==> src/rtl/register_file_mp_if.sv <==
`default_nettype none
// ============================================================================
// Module      : register_file_mp_if
// Description : Read/write/stack bus between the datapath and register_file_mp.
// Revision    : 1.0 - initial release
// ============================================================================
interface register_file_mp_if #(
  parameter int DATA_W = 24,
  parameter int ADDR_W = 4
);
  logic [ADDR_W-1:0] rd_addr_a;
  logic [ADDR_W-1:0] rd_addr_b;
  logic [ADDR_W-1:0] rd_addr_c;
  logic [DATA_W-1:0] rd_data_a;
  logic [DATA_W-1:0] rd_data_b;
  logic [DATA_W-1:0] rd_data_c;
  logic              wr_en;
  logic [ADDR_W-1:0] wr_addr;
  logic [DATA_W-1:0] wr_data;
  logic [1:0]        sp_op;
  logic              sp_fault_clr;
  logic [DATA_W-1:0] sp;
  logic              sp_fault;
  logic [DATA_W-1:0] out_port;

  modport master (
    output rd_addr_a, rd_addr_b, rd_addr_c, wr_en, wr_addr, wr_data, sp_op, sp_fault_clr,
    input  rd_data_a, rd_data_b, rd_data_c, sp, sp_fault, out_port
  );

  modport slave (
    input  rd_addr_a, rd_addr_b, rd_addr_c, wr_en, wr_addr, wr_data, sp_op, sp_fault_clr,
    output rd_data_a, rd_data_b, rd_data_c, sp, sp_fault, out_port
  );
endinterface
`default_nettype wire

==> src/rtl/register_file_mp.sv <==
`default_nettype none
// ============================================================================
// Module      : register_file_mp
// Description : 3-read/1-write register file, r0 hardwired to zero, with a
//               bounds-checked stack pointer and a dedicated output register.
// Revision    : 1.0 - initial release
// ============================================================================
module register_file_mp #(
  parameter int              DATA_W    = 24,
  parameter int              ADDR_W    = 4,
  parameter int              NUM_REGS  = 16,
  parameter int              SP_ADDR   = 14,
  parameter int              OUT_ADDR  = 15,
  parameter int              SP_RESET  = 964,
  parameter int              SP_MIN    = 0,
  parameter int              SP_MAX    = 1023,
  parameter int              SP_STEP   = 1,
  parameter logic [DATA_W-1:0] OUT_RESET = '1,
  parameter int              BYPASS    = 1
) (
  input  logic               clk,
  input  logic               rst,
  register_file_mp_if.slave  bus
);

  localparam int              c_DEPTH      = 2 ** ADDR_W;
  localparam logic [DATA_W-1:0] c_STEP       = DATA_W'(SP_STEP);
  localparam logic [DATA_W-1:0] c_PUSH_FLOOR = DATA_W'(SP_MIN + SP_STEP);
  localparam logic [DATA_W-1:0] c_POP_CEIL   = DATA_W'(SP_MAX - SP_STEP);

  // Full address-space view: unimplemented slots and r0 read as zero.
  logic [DATA_W-1:0] w_view [c_DEPTH];
  logic [c_DEPTH-1:0] w_impl;

  logic              w_wrValid;
  logic              w_spWr;
  logic              w_push;
  logic              w_pop;
  logic              w_pushOk;
  logic              w_popOk;
  logic              w_spBad;
  logic [DATA_W-1:0] w_sp;
  logic [DATA_W-1:0] w_spNext;
  logic              r_spFault;

  assign w_wrValid = bus.wr_en & w_impl[bus.wr_addr];
  assign w_spWr    = w_wrValid && (bus.wr_addr == ADDR_W'(SP_ADDR));
  assign w_sp      = w_view[SP_ADDR];
  assign w_push    = (bus.sp_op == 2'b01);
  assign w_pop     = (bus.sp_op == 2'b10);
  assign w_pushOk  = (w_sp >= c_PUSH_FLOOR);
  assign w_popOk   = (w_sp <= c_POP_CEIL);
  // An explicit SP write supersedes push/pop, so no fault is raised under it.
  assign w_spBad   = !w_spWr && ((w_push && !w_pushOk) || (w_pop && !w_popOk));

  always_comb begin
    w_spNext = w_sp;
    if (w_push && w_pushOk) begin
      w_spNext = w_sp - c_STEP;
    end else if (w_pop && w_popOk) begin
      w_spNext = w_sp + c_STEP;
    end
  end

  for (genvar i = 0; i < c_DEPTH; i++) begin : g_slot
    if (i == 0 || i >= NUM_REGS) begin : g_none
      assign w_view[i] = '0;
      assign w_impl[i] = 1'b0;
    end else begin : g_reg
      localparam logic [DATA_W-1:0] c_RST = (i == SP_ADDR)  ? DATA_W'(SP_RESET) :
                                            (i == OUT_ADDR) ? OUT_RESET : '0;
      logic [DATA_W-1:0] r_q;
      logic [DATA_W-1:0] w_d;

      if (i == SP_ADDR) begin : g_sp
        assign w_d = w_spWr ? bus.wr_data : w_spNext;
      end else begin : g_gp
        assign w_d = (w_wrValid && bus.wr_addr == ADDR_W'(i)) ? bus.wr_data : r_q;
      end

      always_ff @(posedge clk or negedge rst) begin
        if (!rst) begin
          r_q <= c_RST;
        end else begin
          r_q <= w_d;
        end
      end

      assign w_view[i] = r_q;
      assign w_impl[i] = 1'b1;
    end
  end

  always_ff @(posedge clk or negedge rst) begin
    if (!rst) begin
      r_spFault <= 1'b0;
    end else if (w_spBad) begin
      r_spFault <= 1'b1;
    end else if (bus.sp_fault_clr) begin
      r_spFault <= 1'b0;
    end
  end

  logic [ADDR_W-1:0] w_rdAddr [3];
  logic [DATA_W-1:0] w_rdData [3];

  assign w_rdAddr[0] = bus.rd_addr_a;
  assign w_rdAddr[1] = bus.rd_addr_b;
  assign w_rdAddr[2] = bus.rd_addr_c;

  for (genvar p = 0; p < 3; p++) begin : g_rd
    assign w_rdData[p] = (BYPASS != 0 && w_wrValid && bus.wr_addr == w_rdAddr[p])
                         ? bus.wr_data : w_view[w_rdAddr[p]];
  end

  assign bus.rd_data_a = w_rdData[0];
  assign bus.rd_data_b = w_rdData[1];
  assign bus.rd_data_c = w_rdData[2];
  assign bus.sp        = w_sp;
  assign bus.sp_fault  = r_spFault;
  assign bus.out_port  = w_view[OUT_ADDR];

endmodule
`default_nettype wire
==> src/flat_wrapper.sv <==
// flat-port wrapper written by rule: the top's interface ports become plain ports
module register_file_mp_flat 
#(
  parameter int              DATA_W    = 24,
  parameter int              ADDR_W    = 4,
  parameter int              NUM_REGS  = 16,
  parameter int              SP_ADDR   = 14,
  parameter int              OUT_ADDR  = 15,
  parameter int              SP_RESET  = 964,
  parameter int              SP_MIN    = 0,
  parameter int              SP_MAX    = 1023,
  parameter int              SP_STEP   = 1,
  parameter logic [DATA_W-1:0] OUT_RESET = '1,
  parameter int              BYPASS    = 1
)
  (clk, rst, bus_rd_addr_a, bus_rd_addr_b, bus_rd_addr_c, bus_wr_en, bus_wr_addr, bus_wr_data, bus_sp_op, bus_sp_fault_clr, bus_rd_data_a, bus_rd_data_b, bus_rd_data_c, bus_sp, bus_sp_fault, bus_out_port);
  register_file_mp_if #(.DATA_W(DATA_W), .ADDR_W(ADDR_W)) bus_i ();
  input  logic clk;
  input  logic rst;
  input wire logic [$bits(bus_i.rd_addr_a)-1:0] bus_rd_addr_a;
  input wire logic [$bits(bus_i.rd_addr_b)-1:0] bus_rd_addr_b;
  input wire logic [$bits(bus_i.rd_addr_c)-1:0] bus_rd_addr_c;
  input wire logic [$bits(bus_i.wr_en)-1:0] bus_wr_en;
  input wire logic [$bits(bus_i.wr_addr)-1:0] bus_wr_addr;
  input wire logic [$bits(bus_i.wr_data)-1:0] bus_wr_data;
  input wire logic [$bits(bus_i.sp_op)-1:0] bus_sp_op;
  input wire logic [$bits(bus_i.sp_fault_clr)-1:0] bus_sp_fault_clr;
  output wire logic [$bits(bus_i.rd_data_a)-1:0] bus_rd_data_a;
  output wire logic [$bits(bus_i.rd_data_b)-1:0] bus_rd_data_b;
  output wire logic [$bits(bus_i.rd_data_c)-1:0] bus_rd_data_c;
  output wire logic [$bits(bus_i.sp)-1:0] bus_sp;
  output wire logic [$bits(bus_i.sp_fault)-1:0] bus_sp_fault;
  output wire logic [$bits(bus_i.out_port)-1:0] bus_out_port;
  assign bus_i.rd_addr_a = bus_rd_addr_a;
  assign bus_i.rd_addr_b = bus_rd_addr_b;
  assign bus_i.rd_addr_c = bus_rd_addr_c;
  assign bus_i.wr_en = bus_wr_en;
  assign bus_i.wr_addr = bus_wr_addr;
  assign bus_i.wr_data = bus_wr_data;
  assign bus_i.sp_op = bus_sp_op;
  assign bus_i.sp_fault_clr = bus_sp_fault_clr;
  assign bus_rd_data_a = bus_i.rd_data_a;
  assign bus_rd_data_b = bus_i.rd_data_b;
  assign bus_rd_data_c = bus_i.rd_data_c;
  assign bus_sp = bus_i.sp;
  assign bus_sp_fault = bus_i.sp_fault;
  assign bus_out_port = bus_i.out_port;
  register_file_mp #(.DATA_W(DATA_W), .ADDR_W(ADDR_W), .NUM_REGS(NUM_REGS), .SP_ADDR(SP_ADDR), .OUT_ADDR(OUT_ADDR), .SP_RESET(SP_RESET), .SP_MIN(SP_MIN), .SP_MAX(SP_MAX), .SP_STEP(SP_STEP), .OUT_RESET(OUT_RESET), .BYPASS(BYPASS)) u_core (.clk(clk), .rst(rst), .bus(bus_i));
endmodule
==> config.mk <==
export PLATFORM = asap7
export DESIGN_NAME = register_file_mp_flat
export DESIGN_NICKNAME = d
export VERILOG_FILES = /design/src/rtl/register_file_mp_if.sv /design/src/rtl/register_file_mp.sv /design/src/flat_wrapper.sv
export SDC_FILE = /design/constraint.sdc
export NUM_CORES = 1
export LEC_CHECK = 0
export BUFFER_PORTS_ARGS = -buffer_cell BUFx4_ASAP7_75t_R
export CORE_MARGIN = 2
export CORE_UTILIZATION = 45
export CORNER = BC
export DETAILED_ROUTE_END_ITERATION = 8
export PLACE_DENSITY_LB_ADDON = 0.2
export SLEW_MARGIN = 20
export SYNTH_ARGS = -nofsm -noshare
export SYNTH_HDL_FRONTEND = slang
export SYNTH_SLANG_ARGS = --single-unit
==> constraint.sdc <==
# times in ps, capacitances in fF
create_clock -name clk -period 708 [get_ports clk]
set_input_delay 141.6 -clock clk [delete_from_list [all_inputs] [get_ports clk]]
set_output_delay 141.6 -clock clk [all_outputs]
set_load 0.5 [all_outputs]
==> metrics.md <==
| Metric | Value |
|---|---|
| Status | complete, no violations |
| Per-cell routed wire length | 3.325 um |
| Number of diodes | 0 |
| Iter 0 DRT Violations | 1118 |
| Data required time at the worst endpoint | 566 ps |
| Height of the chip | 34.74 um |
| Adder-Cell Fraction of Synth Area | 0 |
| Synthesis-to-finish area growth | 6.462% |
| Compound-cell area share of the yosys netlist | 0.3318 |
| Relative max-transition margin | 0.2119 |
| Worst-path maximum fanout | 57 |
| TritonCTS buffer count | 22 |
| RD Place Congestion | 0.6151 |
| Worst clock skew on the final layout | 9.378 ps |
| Clk pin slew, worst setup/hold paths | 16 ps |
| Leakage | 242.6 nW |
| Top post-synthesis cells by area | DFFASRHQNx1_ASAP7_75t_R 32%, OA211x2_ASAP7_75t_R 14%, AO21x1_ASAP7_75t_R 12%, NAND2x1_ASAP7_75t_R 7.8%, NOR2x1_ASAP7_75t_R 7.0% |
| Setup TNS after final layout | 0 ps |
| Unrepaired setup endpoints after global routing | no |
| Peak clock frequency supported by timing | 1.667 GHz |
| Xor-xnor portion of the synthesized cell area | 0.006411 |
| Final wirelength | 13390 um |
| # placed instances | 3988 |
| Min-delay worst type | reg2reg |
| GRT overflow | 0 |
| PostCTS Resize Cnt | 0 |
| Cell area power density | 6867 mW/mm^2 |
| ANT nets after route | 0 |
| Pin count of the biggest net entering global routing | 104 |
| Dominant cell by count in the synthesized netlist | AO21x1_ASAP7_75t_R |
| CTS hold repair buffers | 0 |
| Via count of the first global-routing pass | 29.35k |
| Main combinational cell family by area after synthesis | compound AO/OA/AOI/OAI gates |
| Worst setup SP type | primary input |
| Synth async-reset ratio | 1.000 |
| TritonCTS clock tree | built |
| Horizontal extent of the die | 34.74 um |
| Pre-antenna DRT Iters | 4 |
| Number of flip-flops and latches in the synthesized netlist | 361 |
| Port-buffer cells | 166 |
| Number of vias after detailed routing | 35.63k |
| Number of nets in the final layout | 3776 |
| Post-synth top area share | 0.3218 |
| Clock latency of the later-clocked register in the worst-skew pair | 77 ps |
| CTS H-Tree Depth | 1 |
| Post-CTS setup buffer count | 0 |
| Final non-filler cell total | 4027 |
| DRC errors left | 0 |
| Routed wire length on M4 | 1541 um |
| Synth top cells by count | 560 x AO21x1_ASAP7_75t_R, 509 x OA211x2_ASAP7_75t_R, 378 x NAND2x1_ASAP7_75t_R |
| Maximum buffer depth of the clock tree | 3 |
| Tot GR Track Use | 0.1267 |
| Measured slew at the worst slew-check pin | 252.2 ps |
| WL M2 | 4641 um |
| Ratio of cells with drive above 1 in the final layout | 0.2780 |
| Setup Viol. Count Final | 0 |
| Initial Util | 0.4545 |
| IR drop worst, VDD | 0.002634 V |
| Wire length of the first global-routing pass | 18910 um |
| Count of distinct cell types in the synthesized netlist | 33 |
| Arrival time at the worst endpoint | 458 ps |
| Crit. End Element | output port |
| Largest area contributor in the synthesized netlist | DFFASRHQNx1_ASAP7_75t_R |
| Warnings from Yosys | 1 |
| Max_cap viols | 0 |
| Max-slew violations | 0 |
| Post-DP HPWL | 8755 um |
| Worst setup path category | in2out |
| Mean Syn Cell Area | 0.1210 um^2 |
| Total length of routed M3 wires | 6703 um |
| Clock period minus final worst setup slack | 600.0 ps |
| Netlist area before placement | 425.3 um^2 |
| Placement row count | 113 |
| Placeable core area | 935.8 um^2 |
| Post-route clock period utilization | 0.8475 |
| Most used flip-flop cell after synthesis | DFFASRHQNx1_ASAP7_75t_R |
| Share of synthesized area occupied by flip-flops and latches | 0.3218 |
| Number of standard cells after synthesis | 3515 |
| Hold Vio Cnt, Final | 0 |
| Total clock sinks | 361 |
| Cell at the root of the clock tree | BUFx8_ASAP7_75t_R |
| Total I/O pin count | 167 |
| Simple-gate share of the synthesized area | 0.2522 |
| DR vias/cell | 8.848 |
| Die ar. | 0.001207 mm^2 |
-- state kept, by name (all words and copies together), names as in the netlist --
register / cells
u_core.bus.out_port: 24
u_core.bus.sp: 24
u_core.bus.sp_fault: 1
u_core.g_slot.g_reg.r_q: 312
-- per-layer routing --
metal  track usage  share of wire  vias to the layer above
M3          0.2682           0.50                     2819
M5         0.02741          0.036                        6
M1               -              -                    12340
M6               0              0                        4
M4         0.02437           0.12                      300
M2          0.2938           0.35                    20160
M7        0.001250         0.0012                        -
-- area by class of cell --
| class | instances | area [um^2] |
|---|---|---|
| fillers | 5169 | 483.0 |
| clock buffers | 31 | 8.427 |
| flip-flops and latches | 361 | 136.8 |
| well taps | 283 | 8.252 |
| repair buffers | 221 | 23.36 |
| clock inverters | 7 | 0.6269 |
| inverters | 191 | 8.398 |
| multi-input cells | 2572 | 251.1 |
| tie cells | 361 | 15.79 |
-- critical path, cell delays in order --
cell	delay (ps)
BUFx4_ASAP7_75t_R	40
INVx1_ASAP7_75t_R	82
OA211x2_ASAP7_75t_R	60
OR3x1_ASAP7_75t_R	21
OA211x2_ASAP7_75t_R	27
OA21x2_ASAP7_75t_R	17
AO21x1_ASAP7_75t_R	21
BUFx4_ASAP7_75t_R	22
-- kinds of logic after synthesis --
family / Yosys count
and+or+nand+nor: 1205
DFF: 361
xor gates and xnor gates: 17
other: 1
buffers and inverters: 581
AOI/OAI and AO/OA: 1350
-- metrics by stage --
stage	instance area, um^2	hold slack, ps	power, mW	util	setup WS [ps]
2_1_floorplan	441.0	37.00	2.205	-	244.5
3_3_place_gp	443.4	38.82	2.458	0.4738	126.3
3_5_place_dp	443.4	38.99	2.461	0.4738	127.9
4_1_cts	452.4	39.82	3.094	0.4835	127.4
5_1_grt	452.8	41.41	3.189	0.4838	106.7
6_report	452.8	39.84	3.109	0.4838	108.0
-- report_power, final --
part	switching, mW	leakage (nW)	internal, mW
Combinational	0.552	191	0.711
Sequential	0.269	42.5	0.935
Clock	0.300	8.83	0.342
-- path summary, 6_finish.rpt --
| check | endpoint | slack (ps) | cells after the start | startpoint |
|---|---|---|---|---|
| worst max-delay path | bus_rd_data_a[11] | 108 | 8 | bus_rd_addr_a[1] |
| min in group asynchronous | u_core.g_slot[10].g_reg.r_q[8] | 68 | 1 | rst |
| worst max register to register | u_core.bus.sp[10] | 322 | 6 | u_core.bus.sp[5] |
| worst min register to register | u_core.bus.sp_fault | 40 | 1 | u_core.bus.sp_fault |
| max in group asynchronous | u_core.bus.out_port[17] | 443 | 3 | rst |
| worst min-delay path | u_core.bus.sp_fault | 40 | 1 | u_core.bus.sp_fault |
-- layout by cell type, fill, tap and decap left out, types with 88 or more instances in the layout --
cell	instances
TIEHIx1_ASAP7_75t_R	361
OR3x1_ASAP7_75t_R	158
OAI21x1_ASAP7_75t_R	151
NAND2x1_ASAP7_75t_R	378
AND2x2_ASAP7_75t_R	164
INVx1_ASAP7_75t_R	188
DFFASRHQNx1_ASAP7_75t_R	361
NOR2x1_ASAP7_75t_R	342
AO21x1_ASAP7_75t_R	560
AND3x1_ASAP7_75t_R	88
BUFx4_ASAP7_75t_R	162
OA211x2_ASAP7_75t_R	509
Note: power is estimated with default switching activity, not from simulation.
